$ cat config.mk
export PLATFORM = ihp-sg13g2
export DESIGN_NAME = vga_scan_ctrl
export DESIGN_NICKNAME = d
export VERILOG_FILES = /design/src/rtl/vga_scan_ctrl.sv
export SDC_FILE = /design/constraint.sdc
export NUM_CORES = 1
export LEC_CHECK = 0
export ABC_CLOCK_PERIOD_IN_PS = 2850
export BUFFER_PORTS_ARGS = -buffer_cell sg13g2_buf_2
export CORE_ASPECT_RATIO = 1.1
export CORE_MARGIN = 20
export CORE_UTILIZATION = 55
export DETAILED_ROUTE_END_ITERATION = 16
export MAX_ROUTING_LAYER = Metal4
export PLACE_DENSITY = 0.85
export SLEW_MARGIN = 20
export SYNTH_ARGS = -nofsm -noshare
export SYNTH_HDL_FRONTEND = slang
export SYNTH_SLANG_ARGS = --single-unit
$ cat constraint.sdc
create_clock -name clk -period 2.85 [get_ports clk]
set_clock_uncertainty 0.2 [all_clocks]
set_input_delay 0.4275 -clock clk [delete_from_list [all_inputs] [get_ports clk]]
set_output_delay 0.4275 -clock clk [all_outputs]
set_load 0.005 [all_outputs]
$ cat src/rtl/vga_scan_ctrl.sv
`default_nettype none
// ============================================================================
//  Module      : vga_scan_ctrl
//  Description : Raster timing generator and final pixel output stage.
//                Scans hcnt/vcnt, broadcasts the scan address to the layer
//                renderers, delays sync/blanking to match renderer latency,
//                selects the pixel color and emits a per-frame tick.
//  Revision    : 1.0 - initial release
// ============================================================================
module vga_scan_ctrl #(
   parameter int          H_ACTIVE = 1280,
   parameter int          H_FP     = 48,
   parameter int          H_SYNC   = 112,
   parameter int          H_BP     = 248,
   parameter int          V_ACTIVE = 1024,
   parameter int          V_FP     = 1,
   parameter int          V_SYNC   = 3,
   parameter int          V_BP     = 38,
   parameter logic        SYNC_POL = 1'b1,
   parameter int          PIPE     = 1,
   parameter logic [11:0] BG_COLOR = 12'h000
) (
   input  logic        clk,
   input  logic        rst,
   output logic [10:0] xaddr,
   output logic [9:0]  yaddr,
   output logic        addr_valid,
   input  logic        iswall,
   input  logic [11:0] wall_color,
   output logic        vga_hs,
   output logic        vga_vs,
   output logic [3:0]  vga_r,
   output logic [3:0]  vga_g,
   output logic [3:0]  vga_b,
   output logic        frame_tick
);

   localparam int          c_H_TOT    = H_ACTIVE + H_FP + H_SYNC + H_BP;
   localparam int          c_V_TOT    = V_ACTIVE + V_FP + V_SYNC + V_BP;
   localparam logic [10:0] c_H_LAST   = 11'(c_H_TOT - 1);
   localparam logic [10:0] c_V_LAST   = 11'(c_V_TOT - 1);
   localparam logic [10:0] c_H_ACT    = 11'(H_ACTIVE);
   localparam logic [10:0] c_V_ACT    = 11'(V_ACTIVE);
   localparam logic [10:0] c_HS_BEG   = 11'(H_ACTIVE + H_FP);
   localparam logic [10:0] c_HS_END   = 11'(H_ACTIVE + H_FP + H_SYNC - 1);
   localparam logic [10:0] c_VS_BEG   = 11'(V_ACTIVE + V_FP);
   localparam logic [10:0] c_VS_END   = 11'(V_ACTIVE + V_FP + V_SYNC - 1);

   logic [10:0]     r_hcnt;
   logic [10:0]     r_vcnt;
   logic            w_de;
   logic            w_hs_raw;
   logic            w_vs_raw;
   logic [PIPE-1:0] r_de_sr;
   logic [PIPE-1:0] r_hs_sr;
   logic [PIPE-1:0] r_vs_sr;
   logic            w_de_d;
   logic            w_hs_d;
   logic            w_vs_d;
   logic [11:0]     w_color;

   // Horizontal/vertical scan counters; vcnt advances as hcnt wraps
   always_ff @(posedge clk) begin
      if (rst) begin
         r_hcnt <= 11'd0;
         r_vcnt <= 11'd0;
      end else if (r_hcnt == c_H_LAST) begin
         r_hcnt <= 11'd0;
         if (r_vcnt == c_V_LAST) begin
            r_vcnt <= 11'd0;
         end else begin
            r_vcnt <= r_vcnt + 11'd1;
         end
      end else begin
         r_hcnt <= r_hcnt + 11'd1;
      end
   end

   // Undelayed raster flags, straight from the counter registers
   assign w_de       = (r_hcnt < c_H_ACT) && (r_vcnt < c_V_ACT);
   assign w_hs_raw   = (r_hcnt >= c_HS_BEG) && (r_hcnt <= c_HS_END);
   assign w_vs_raw   = (r_vcnt >= c_VS_BEG) && (r_vcnt <= c_VS_END);

   assign xaddr      = r_hcnt;
   assign yaddr      = (r_vcnt < c_V_ACT) ? r_vcnt[9:0] : 10'd0;
   assign addr_valid = w_de;
   assign frame_tick = (r_hcnt == 11'd0) && (r_vcnt == c_V_ACT);

   // Delay line matching the renderer latency so sync/blank line up with color
   generate
      if (PIPE == 1) begin : g_pipe_single
         always_ff @(posedge clk) begin
            if (rst) begin
               r_de_sr <= '0;
               r_hs_sr <= '0;
               r_vs_sr <= '0;
            end else begin
               r_de_sr <= w_de;
               r_hs_sr <= w_hs_raw;
               r_vs_sr <= w_vs_raw;
            end
         end
      end else begin : g_pipe_multi
         always_ff @(posedge clk) begin
            if (rst) begin
               r_de_sr <= '0;
               r_hs_sr <= '0;
               r_vs_sr <= '0;
            end else begin
               r_de_sr <= {r_de_sr[PIPE-2:0], w_de};
               r_hs_sr <= {r_hs_sr[PIPE-2:0], w_hs_raw};
               r_vs_sr <= {r_vs_sr[PIPE-2:0], w_vs_raw};
            end
         end
      end
   endgenerate

   assign w_de_d  = r_de_sr[PIPE-1];
   assign w_hs_d  = r_hs_sr[PIPE-1];
   assign w_vs_d  = r_vs_sr[PIPE-1];

   // Blanking forces black; inside the window the renderer hit selects color
   assign w_color = w_de_d ? (iswall ? wall_color : BG_COLOR) : 12'h000;

   // Registered VGA pin drivers
   always_ff @(posedge clk) begin
      if (rst) begin
         vga_r  <= 4'd0;
         vga_g  <= 4'd0;
         vga_b  <= 4'd0;
         vga_hs <= ~SYNC_POL;
         vga_vs <= ~SYNC_POL;
      end else begin
         vga_r  <= w_color[11:8];
         vga_g  <= w_color[7:4];
         vga_b  <= w_color[3:0];
         vga_hs <= w_hs_d ? SYNC_POL : ~SYNC_POL;
         vga_vs <= w_vs_d ? SYNC_POL : ~SYNC_POL;
      end
   end

endmodule
`default_nettype wire

# Yosys cells after proc, flatten, opt, wreduce, memory -nomap -nowiden

Cells that the tools add are included.

Bits in registers: 39
Input bits: 15
Output and inout bits: 37

Add/sub/neg operators: 2
Magnitude comparators: 6
Equal/unequal tests: 3
Multiplexer cells: 4
Bitwise logic cells: 2
Reduce and logical (&&, ||, !) cells: 7

Operators with widths:

| operator                                                        | number |
|---|---|
| 11-bit == test, second input constant                           | 3 |
| 11-bit by 1-bit adder with 11-bit output, second input constant | 2 |
| 11-bit >= comparator, second input constant                     | 2 |
| 11-bit less-or-equal comparator, second input constant          | 2 |
| 11-bit < comparator, second input constant                      | 2 |
| 11-bit zero test                                                | 1 |
| 11-bit 2-to-1 mux                                               | 1 |
| 10-bit 2-to-1 mux                                               | 1 |
| 1-bit logical AND                                               | 4 |
| 3-bit OR reduction                                              | 1 |
| 1-bit 2-to-1 mux                                                | 2 |
| 1-bit NOT                                                       | 2 |
| 2-bit OR reduction                                              | 1 |

# Logic depth before layout (Yosys ltp)

Gate-level depths: netlist of the first run.

Depth in word-level cells: 2
Depth in mapped cells: 5
Depth with buffers taken out: 5

# Worst setup path after synthesis of the first run

Ideal clock, no wire load.

Path type: register -> register
Start point: register r_hcnt[5] (netlist: xaddr[5])
End point: register r_vcnt[8]
Library setup time: 0.117 ns
Arrival: 1.114 ns
Required time: 2.533 ns
Slack: 1.419 ns
Stages on the path, launching flop included: 6
Buffers on the path: 0
Period minus slack after synthesis: 1.431 ns
Path through: dfrbpq_1 -> or4_1 -> nor4_2 -> nand4_1 -> nor3_1 -> a21o_1

Word-level cells in the longest chain between the ends: 1

RTL lines:

| element                | line | text |
|---|---|---|
| start, declared        | 49   | `logic [10:0] r_hcnt;` |
| start signal, assigned | 75   | `r_hcnt <= r_hcnt + 11'd1;` |
| 11-bit == test         | 67   | `end else if (r_hcnt == c_H_LAST) begin` |
| end signal, assigned   | 72   | `r_vcnt <= r_vcnt + 11'd1;` |
| end, declared          | 50   | `logic [10:0] r_vcnt;` |

Every way passes these cells.
A chain may end at the register's enable or synchronous reset.

# Worst setup path in the final report of the first run

Start point: register r_hcnt[5] (netlist: xaddr[5])
End point: output frame_tick

Word-level cells in the longest chain between the ends: 2

RTL lines:

| element           | line | text |
|---|---|---|
| 11-bit zero test  | 87   | `assign frame_tick = (r_hcnt == 11'd0) && (r_vcnt == c_V_ACT);` |
| 1-bit logical AND | 87   |  |
| end, declared     | 35   | `output logic frame_tick` |

Every way passes these cells.

==> results of run 1 <==
==> cells in the final DEF (no fill, tap or decap) <==
cell      count
nand4_1       4
nor2_1       27
nand2_1      12
and4_1        1
nor4_2        2
or4_1         1
buf_2        51
and2_1       14
or2_1         2
and3_1        2
inv_1         3
nor3_1        3
buf_4         9
or3_1         1
xor2_1       10
nand3_1       8
dfrbpq_1     39
a21oi_1       3
nor4_1        5
xnor2_1       9
nand2b_1      1
o21ai_1       1
a21o_1        2
nor2b_1      17
tiehi        39
buf_1         4
==> layer usage <==
layer	vias to the layer above	share of wire, %	wire length [um]	track usage (%)
Metal5	-	0	0	-
Metal4	0	2.3	130	0
Metal3	18	42	2320	8.732
Metal2	550	56	3132	17.40
Metal1	751	-	-	-
==> layout make-up <==
type,count,area (sq um)
Fill cell,267,1410
Multi-Input combinational cell,125,1237
Clock inverter,1,5.443
Inverter,2,10.89
Tie cell,39,283.0
Clock buffer,9,130.6
Timing Repair Buffer,55,491.7
Sequential cell,39,1911
==> kinds of logic (layout without fill, tap and decap cells) <==
| group | Yosys count | in the layout | share of synthesized area, % |
|---|---|---|---|
| XOR/XNOR | 19 | 19 | 8.612 |
| buffers and inverters | 7 | 67 | 1.473 |
| AND/OR/NAND/NOR | 100 | 100 | 28.10 |
| AO/OA/AOI/OAI | 6 | 6 | 1.926 |
| other | 1 | 39 | 0.2266 |
| flip-flops | 39 | 39 | 59.66 |
==> cell usage after synthesis <==
cell and n:
nand4_1 4, dfrbpq_1 39, nor2b_1 17, and2_1 14, tiehi 1, and3_1 2, buf_1 5, nor4_1 5
o21ai_1 1, or3_1 1, nor4_2 2, nand2b_1 1, inv_1 2, nand3_1 8, or4_1 1, xor2_1 10
and4_1 1, xnor2_1 9, nor3_1 3, or2_1 2, a21oi_1 3, nor2_1 27, nand2_1 12, a21o_1 2
==> worst max-delay path, cell delays in order (launching register included) <==
cell      delay [ns]
dfrbpq_1        0.23
or4_1           0.28
nor4_1          0.12
nand3_1         0.11
nor2_1          0.07
buf_2           0.09
==> power breakdown <==
group / switching [uW] / internal (uW) / total [uW]
sequential: 3.82 / 748 / 752
combinational: 16.9 / 14.1 / 31.0
clock: 116 / 117 / 233
total: 137 / 879 / 1020
==> how the worst max path moves through the flow <==
| stage | start | to | slack, ns | cells past startpoint |
|---|---|---|---|---|
| detailed placement | xaddr[5] | r_vcnt[8] | 1.24 | 5 |
| global route | xaddr[5] | frame_tick | 1.01 | 5 |
| CTS | xaddr[5] | frame_tick | 1.09 | 5 |
| finish | xaddr[5] | frame_tick | 1.10 | 5 |
| floorplan | xaddr[5] | r_vcnt[8] | 1.42 | 5 |
| global placement | xaddr[5] | r_vcnt[8] | 1.32 | 5 |
==> state kept, by name (all words and copies together), names as in the netlist <==
signal / cells
r_de_sr: 1
r_hs_sr: 1
r_vcnt: 11
r_vs_sr: 1
vga_b: 4
vga_g: 4
vga_hs: 1
vga_r: 4
vga_vs: 1
xaddr: 11
==> stage by stage <==
step | total power, uW | worst slack (ns) | cells
after floorplan | 776.3 | 1.419 | 210
after global placement | 790.4 | 1.324 | 260
after detailed placement | 791.3 | 1.245 | 260
after CTS | 1024 | 1.088 | 270
after global routing | 1053 | 1.010 | 270
final | 1016 | 1.102 | 270
==> impl_metrics.yaml, run 1 <==
logic_synthesis:
  synth.area.top_cells: "dfrbpq_1 60%, nor2_1 6.1%, nor2b_1 4.8%"
  yosysSeqAreaShare_pct: 59.66
  yosys_warnings: 1
  ys_ff_latch: 39
  synth_top_area_share_pct: 59.66
  yosysUniqueCellTypes: 24
  syn_area_per_cell_sq_um: 18.62
  yosysTopAreaCell: "dfrbpq_1"
  syn_inst: 172
  netlist_area_sq_um: 3202
global_route:
  grt_pass1_vias: 1351
  grt_max_degree: 9
  grt.total_usage_pct: 8.714
  grt-ovfl-total: 0
  antenna_found_initial: 0
  grt_pass1_wl_um: 8884
min_path:
  hold_end: "vga_hs"
  hold_path_class: "flop to flop"
  hold_start: "r_hs_sr"
  worstHoldPathCells: 1
clock_tree:
  cts_tree: "done"
  cts_buffers: 9
  clkSinkCount: 39
  cts_root_buffer: "buf_4"
  holdBufCountCts: 0
  max-clock-path-buffers: 2
  clock_latency_ns: 0.22
  clk_pin_slew_ns: 0.04
  post-cts-setup-buffer-count: 0
  cts-resized-gates: 0
  htreeDepth: 3
place:
  io_buffers: 51
  gp_routability_congestion: 0.6270
  place_area_sq_um: 3934
  place_hpwl_um: 4400
final_layout:
  num_antenna_cells: 0
  drive_gt1_share_pct: 22.96
  finish.instance_area_sq_um: 4070
  finalCoreUtilization_pct: 74.27
  num-nets-final: 286
  syn_to_final_growth_pct: 27.08
setup_path:
  ff2ff_setup_slack_ns: 1.23
  path_max_fanout: 7
  startpoint_type: "flop"
  timing.rr.start: "xaddr[5]"
  critPathArrivalTime_ns: 1.12
  critical_path_class: "flop to output pin"
  required_ns: 2.22
  endpoint_kind: "output pin"
  timing.rr.end: "r_vcnt[8]"
  r2r_cells: 5
timing:
  layout_min_cycle_time_ns: 1.748
  finalSetupTns_ns: 0
  fin_hold_ws_ns: 0.06448
  drv_fanout: 0
  worst_pin_slew_ns: 0.3659
  fmax_mhz: 572.0
  slew_headroom_pct: 85.41
  timing.final.hold_violations: 0
  drv_slew: 0
  grt_setup_unrepaired: "no"
  finalCritPeriodShare_pct: 61.34
  finalSetupViolations: 0
floorplanning:
  num_tap_cells: 0
  io_pins: 52
  die_y_um: 120.0
  start_util_pct: 58.44
  die_w_um: 112.8
  core_sq_um: 5479
  rows: 20
  dieArea_sq_um: 13530
detailed_routing:
  num_vias: 1319
  drt_iter0_drc: 44
  wl_per_cell_um: 20.68
  vias_per_cell: 4.885
  wirelength_um: 5584
  ant_nets: 0
  drc: 0
  first_pass_iters: 5
pwr:
  p_leak_uw: 0.1033
  peakVddDrop_uv: 1744
  power_density_nw_per_um2: 249.7
run:
  cap_violations: 0
status:
  status: "finished, final reports clean"
Power figures use the tool's default switching activity.
==> inputs of run 2 (changes only) <==
--- a/config.mk
+++ b/config.mk
@@ -5,14 +5,15 @@
 export SDC_FILE = /design/constraint.sdc
 export NUM_CORES = 1
 export LEC_CHECK = 0
-export ABC_CLOCK_PERIOD_IN_PS = 2850
+export ABC_AREA = 1
+export ABC_CLOCK_PERIOD_IN_PS = 1600
 export BUFFER_PORTS_ARGS = -buffer_cell sg13g2_buf_2
 export CORE_ASPECT_RATIO = 1.1
 export CORE_MARGIN = 20
-export CORE_UTILIZATION = 55
+export CORE_UTILIZATION = 48
 export DETAILED_ROUTE_END_ITERATION = 16
 export MAX_ROUTING_LAYER = Metal4
-export PLACE_DENSITY = 0.85
+export PLACE_DENSITY = 0.78
 export SLEW_MARGIN = 20
 export SYNTH_ARGS = -nofsm -noshare
 export SYNTH_HDL_FRONTEND = slang
==> constraint.sdc (replaced) <==
create_clock -name clk -period 1.6 [get_ports clk]
set_clock_uncertainty 0.2 [all_clocks]
set_input_delay 0.24 -clock clk [delete_from_list [all_inputs] [get_ports clk]]
set_output_delay 0.24 -clock clk [all_outputs]
set_load 0.005 [all_outputs]
==> run 2 against run 1 <==
Die area increased by 12%. Sequential power increased by 78%. Via count increased by 18%. Combinational power increased to 2.7 times the previous value. Worst setup slack got worse by 1.0 ns. Synthesized area increased by 3.2%. Clock power increased by 79%. Final cell count increased by 19%. Hold slack got worse by 0.034 ns.
==> impl_metrics.yaml, run 2 <==
pwr:
  finalPower_uw: 1835
  power_density_nw_per_um2: 410.6
  peakVddDrop_uv: 4100
  p_leak_uw: 0.1531
  p_int_uw: 1584
  p_comb_share_pct: 4.5
  switching_power_uw: 250.3
  seqPwrFrac_pct: 72.8
  pwr-share-clk_pct: 22.7
  power_switching_share_pct: 13.64
clock_tree:
  cts_tree: "done"
  cts_root_buffer: "buf_4"
  clk_pin_slew_ns: 0.04
  clkSinkCount: 39
  htreeDepth: 3
  max-clock-path-buffers: 2
  clock_latency_ns: 0.23
  cts_buffers: 9
logic_synthesis:
  syn_inst: 202
  yosys_warnings: 1
  synth_compound_area_share_pct: 2.636
  synth_comb_area_leader: "simple AND/OR/NAND/NOR gates"
  synth_mux_area_share_pct: 0
  syn_area_per_cell_sq_um: 16.36
  yosysTopAreaCell: "dfrbpq_1"
  synth-simple-area-share_pct: 33.39
  synth_common_cells: "39 x dfrbpq_1, 36 x nor2_1, 26 x inv_1, 19 x nor3_1, 18 x nor2b_1"
  yosys.cell_count.top_type: "dfrbpq_1"
  synth_xor_xnor_area_share_pct: 0.4393
  ys_ff_latch: 39
  yosysUniqueCellTypes: 23
  synth_top_area_share_pct: 57.83
  netlist_area_sq_um: 3304
  yosysSeqAreaShare_pct: 57.83
  synth.area.top_cells: "dfrbpq_1 58%, nor2_1 7.9%, nor3_1 5.2%"
  synthFlopType: "dfrbpq_1"
global_route:
  grt_pass1_wl_um: 10140
  grt-ovfl-total: 0
  grt.total_usage_pct: 8.751
  antenna_found_initial: 0
  grt_max_degree: 9
  grt_pass1_vias: 1621
detailed_routing:
  wirelength_um: 6618
  first_pass_iters: 4
  drc: 0
  ant_nets: 0
  drt_iter0_drc: 46
  vias_per_cell: 4.866
  num_vias: 1557
  wl_per_cell_um: 20.68
setup_path:
  crit_top_cell: "nor4_2"
  ff2ff_setup_slack_ns: 0.21
  critPathArrivalTime_ns: 1.09
  endpoint_kind: "output pin"
  path_max_fanout: 3
  crit_chain: "inv_4 -> nand2_2 -> nor4_2 -> nand4_1 -> nor4_2 -> buf_2"
  slowest_stage: "dfrbpq_2"
  critical_path_class: "flop to output pin"
  startpoint_type: "flop"
  required_ns: 1.16
  slowest_delay_ns: 0.20
final_layout:
  layout_common_cells: "51 x buf_2, 39 x tiehi, 37 x dfrbpq_1"
  fill_cells: 326
  drive_gt1_share_pct: 26.25
  layout_commonest_cell: "buf_2"
  num_antenna_cells: 0
  num-nets-final: 336
  syn_to_final_growth_pct: 35.26
floorplanning:
  die_y_um: 127.0
  io_pins: 52
  rows: 22
  core_sq_um: 6546
  start_util_pct: 50.47
  num_tap_cells: 0
  dieArea_sq_um: 15130
  die_w_um: 119.1
min_path:
  hold_path_class: "input pin to flop"
run:
  cap_violations: 0
timing:
  slew_headroom_pct: 90.09
  layout_min_cycle_time_ns: 1.527
  drv_slew: 0
  fin_hold_ws_ns: 0.03065
  finalSetupViolations: 0
  worst_pin_slew_ns: 0.2486
  grt_setup_unrepaired: "yes"
  drv_fanout: 0
  finalCritPeriodShare_pct: 95.42
  timing.final.hold_violations: 0
  fmax_mhz: 655.0
place:
  gp_routability_congestion: 0.6307
  place_hpwl_um: 5000
  io_buffers: 51
status:
  status: "finished, final reports clean"
==> run 2: cell count changes after synthesis, moves of 8 or more <==
cell,change
xnor2_1,-8
inv_1,+24
xor2_1,-10
and2_1,-14
nor2_1,+9
nor3_1,+16
==> run 2: power by group through the flow <==
| stage | logic, uW | registers, uW | clock network, uW |
|---|---|---|---|
| floorplan | 31.7 | 1350 | 0 |
| global placement | 59.0 | 1350 | 0 |
| detailed placement | 59.5 | 1350 | 0 |
| CTS | 79.5 | 1340 | 427 |
| global route | 90.8 | 1340 | 459 |
| finish | 82.3 | 1340 | 416 |
==> run 2: metal layers <==
| metal | vias up | wire (um) | GRT usage (%) |
|---|---|---|---|
| Metal1 | 877 | - | - |
| Metal2 | 658 | 3793 | 17.40 |
| Metal3 | 22 | 2716 | 8.829 |
| Metal4 | 0 | 108 | 0 |
| Metal5 | - | 0 | - |
==> run 2: metrics by stage <==
step           utilization, %   TNS, ns  instance area [sq um]  std cells  setup WS [ns]
2_1_floorplan               -         0                   3580        240         0.4327
3_3_place_gp            61.97         0                   4057        293         0.2566
3_5_place_dp            61.97         0                   4057        293         0.2147
4_1_cts                 67.46         0                   4416        316        0.06294
5_1_grt                 68.27  -0.01198                   4469        320       -0.01198
6_report                68.27         0                   4469        320        0.07333
==> run 2: cell families after synthesis <==
family	count (synthesis)
flip-flops	39
AND/OR/NAND/NOR	121
other	1
AO/OA/AOI/OAI	9
XOR/XNOR	1
buffers and inverters	31
==> run 2: final timing paths <==
path / from / to / cells past startpoint
setup reg to reg: xaddr[10] / xaddr[8] / 10
hold reg to reg: r_hs_sr / vga_hs / 1
setup / recovery: r_vcnt[6] / frame_tick / 6
hold / removal: iswall / vga_b[2] / 3
==> run 2: layout make-up <==
class | instances | area (sq um) | area share [%]
clock buffer | 9 | 130.6 | 2.923
clock inverter | 1 | 5.443 | 0.1218
inverter | 28 | 165.1 | 3.695
multi-input combinational | 131 | 1230 | 27.53
sequential | 39 | 1914 | 42.83
tie | 39 | 283.0 | 6.334
timing repair buffer | 73 | 740.3 | 16.57
==> run 2: critical path: cells and delay by family, from the launching register on <==
kind                   cells  cell delay (ns)
buffers and inverters      2             0.14
AND/OR/NAND/NOR            4             0.52
flip-flops                 1             0.20
==> run 2: repair_timing <==
| item | 4_1_cts | 5_1_grt |
|---|---|---|
| hold buffers | 13 | 0 |
| setup endpoints to repair | 1 | 1 |
| gates resized for setup | 1 | 6 |
| setup buffers | 0 | 4 |
| endpoints found under the hold margin | 14 | 0 |
| pin swaps | 0 | 3 |
==> inputs of run 3 (changes only) <==
--- a/config.mk
+++ b/config.mk
@@ -6,10 +6,9 @@
 export NUM_CORES = 1
 export LEC_CHECK = 0
 export ABC_AREA = 1
-export ABC_CLOCK_PERIOD_IN_PS = 1600
+export ABC_CLOCK_PERIOD_IN_PS = 1200
 export BUFFER_PORTS_ARGS = -buffer_cell sg13g2_buf_2
 export CORE_ASPECT_RATIO = 1.1
-export CORE_MARGIN = 20
 export CORE_UTILIZATION = 48
 export DETAILED_ROUTE_END_ITERATION = 16
 export MAX_ROUTING_LAYER = Metal4
==> constraint.sdc (replaced) <==
create_clock -name clk -period 1.2 [get_ports clk]
set_clock_uncertainty 0.2 [all_clocks]
set_input_delay 0.18 -clock clk [delete_from_list [all_inputs] [get_ports clk]]
set_output_delay 0.18 -clock clk [all_outputs]
set_load 0.005 [all_outputs]
==> run 3 against run 2 <==
The run now ends with setup timing unresolved. Sequential share of layout area fell by 6.3 points. Utilization rose by 13 points. Via count rose by 16%. Combinational power rose by 62%. Flip-flop and latch count did not move.
==> impl_metrics.yaml, run 3 (same netlist as run 2, synthesis figures left out) <==
status:
  status: "finished with violations"
  failed_checks: "setup timing"
floorplanning:
  start_util_pct: 50.47
  dieArea_sq_um: 13920
  io_pins: 52
  die_w_um: 114.1
  num_tap_cells: 0
  die_y_um: 122.0
  rows: 22
  core_sq_um: 6546
setup_path:
  setup.worst_path.start: "r_vcnt[0]"
  startpoint_type: "flop"
  endpoint_kind: "output pin"
  critical_path_class: "flop to output pin"
  crit_path_end: "frame_tick"
  path_max_fanout: 3
  slowest_delay_ns: 0.20
  crit_chain: "buf_1 -> nor2_1 -> nand4_1 -> nor4_2 -> buf_2"
  critPathArrivalTime_ns: 1.03
  ff2ff_setup_slack_ns: -0.04
  slowest_stage: "dfrbpq_2"
  timing.rr.start: "r_vcnt[2]"
  timing.rr.end: "r_vcnt[9]"
  required_ns: 0.82
  r2r_cells: 9
global_route:
  antenna_found_initial: 0
  grt_max_degree: 9
  grt_pass1_wl_um: 10910
  grt-ovfl-total: 0
  grt.total_usage_pct: 9.973
  grt_pass1_vias: 1790
pwr:
  p_int_uw: 2130
  seqPwrFrac_pct: 72.1
  power_density_nw_per_um2: 467.3
  peakVddDrop_uv: 5572
  finalPower_uw: 2475
  power_switching_share_pct: 13.95
  switching_power_uw: 345.4
  p_comb_share_pct: 5.4
  pwr-share-clk_pct: 22.6
  p_leak_uw: 0.1220
detailed_routing:
  first_pass_iters: 4
  vias_per_cell: 4.793
  wl_metal2_um: 4722
  wirelength_um: 7656
  ant_nets: 0
  metal3_length_um: 2801
  num_vias: 1807
  drt_iter0_drc: 80
  wl_per_cell_um: 20.31
  dr_wl_metal4_um: 133
  drc: 0
timing:
  grt_setup_unrepaired: "yes"
  layout_min_cycle_time_ns: 1.407
  fin_hold_ws_ns: 0.001354
  finalCritPeriodShare_pct: 117.2
  drv_slew: 0
  slew_headroom_pct: 92.18
  fin_ws_ns: -0.2066
  worst_pin_slew_ns: 0.1961
  drv_fanout: 0
  fmax_mhz: 710.9
  finalSetupViolations: 7
  timing.final.hold_violations: 0
final_layout:
  num_antenna_cells: 0
  fill_cells: 245
  layout_common_cells: "58 x buf_2, 45 x buf_1, 39 x tiehi"
  drive_gt1_share_pct: 40.58
  num-nets-final: 393
  syn_to_final_growth_pct: 60.30
  layout_commonest_cell: "buf_2"
  finalCoreUtilization_pct: 80.90
clock_tree:
  max-clock-path-buffers: 2
  clk_pin_slew_ns: 0.04
  htreeDepth: 3
  cts_tree: "done"
  clock_latency_ns: 0.22
  cts_root_buffer: "buf_4"
  clkSinkCount: 39
  cts_buffers: 9
min_path:
  hold_start: "iswall"
  hold_path_class: "input pin to flop"
place:
  place_hpwl_um: 5196
  gp_routability_congestion: 0.6016
  io_buffers: 51
run:
  cap_violations: 0
run 3: final cells by class:
cell class | count | area (sq um) | share of cell area (%)
repair buffers | 130 | 1346 | 25.42
multi-input cells | 131 | 1401 | 26.45
inverters | 28 | 196.0 | 3.700
flip-flops and latches | 39 | 1934 | 36.52
tie cells | 39 | 283.0 | 5.344
clock buffers | 9 | 130.6 | 2.467
clock inverters | 1 | 5.443 | 0.1028
run 3: power by group through the flow:
| stage | combinational [uW] | clock [uW] | sequential (uW) |
|---|---|---|---|
| 2_1_floorplan | 42.3 | 0 | 1800 |
| 5_1_grt | 144 | 624 | 1780 |
| 6_report | 133 | 558 | 1780 |
| 4_1_cts | 122 | 571 | 1780 |
| 3_5_place_dp | 91.1 | 0 | 1800 |
| 3_3_place_gp | 89.1 | 0 | 1800 |
run 3: metal layers:
metal	global-route usage, %	share of wire [%]
Metal5	-	0
Metal4	0	1.7
Metal3	10.06	37
Metal2	19.83	62
run 3: stage by stage:
stage	area, sq um	std cells	TNS [ns]	worst slack [ns]
2_1_floorplan	3580	240	0	0.03270
3_3_place_gp	4409	335	0	0.01413
3_5_place_dp	4409	335	-0.1066	-0.05119
4_1_cts	4919	367	-0.2162	-0.1906
5_1_grt	5296	377	-1.410	-0.2872
6_report	5296	377	-0.3445	-0.2066
run 3: how the worst min path moves through the flow:
stage | endpoint | slack [ns] | cells past startpoint
6_report | vga_b[0] | 0.001 | 3
5_1_grt | vga_b[0] | 0.008 | 3
3_3_place_gp | vga_hs | 0.05 | 1
2_1_floorplan | vga_hs | 0.05 | 1
4_1_cts | xaddr[9] | 0.02 | 4
3_5_place_dp | vga_vs | 0.05 | 1
run 3: repair_timing:
action,in CTS,in global routing
setup endpoints to repair,15,36
hold buffers,17,0
gates cloned,0,0
pin swaps,3,15
gates resized for setup,20,64
hold endpoints to repair,17,0
setup buffers,5,12
run 3: critical path: cells and delay by family (launching register included):
kind	cells	cell delay [ns]
DFF	1	0.20
and+or+nand+nor	3	0.39
buffers and inverters	2	0.21
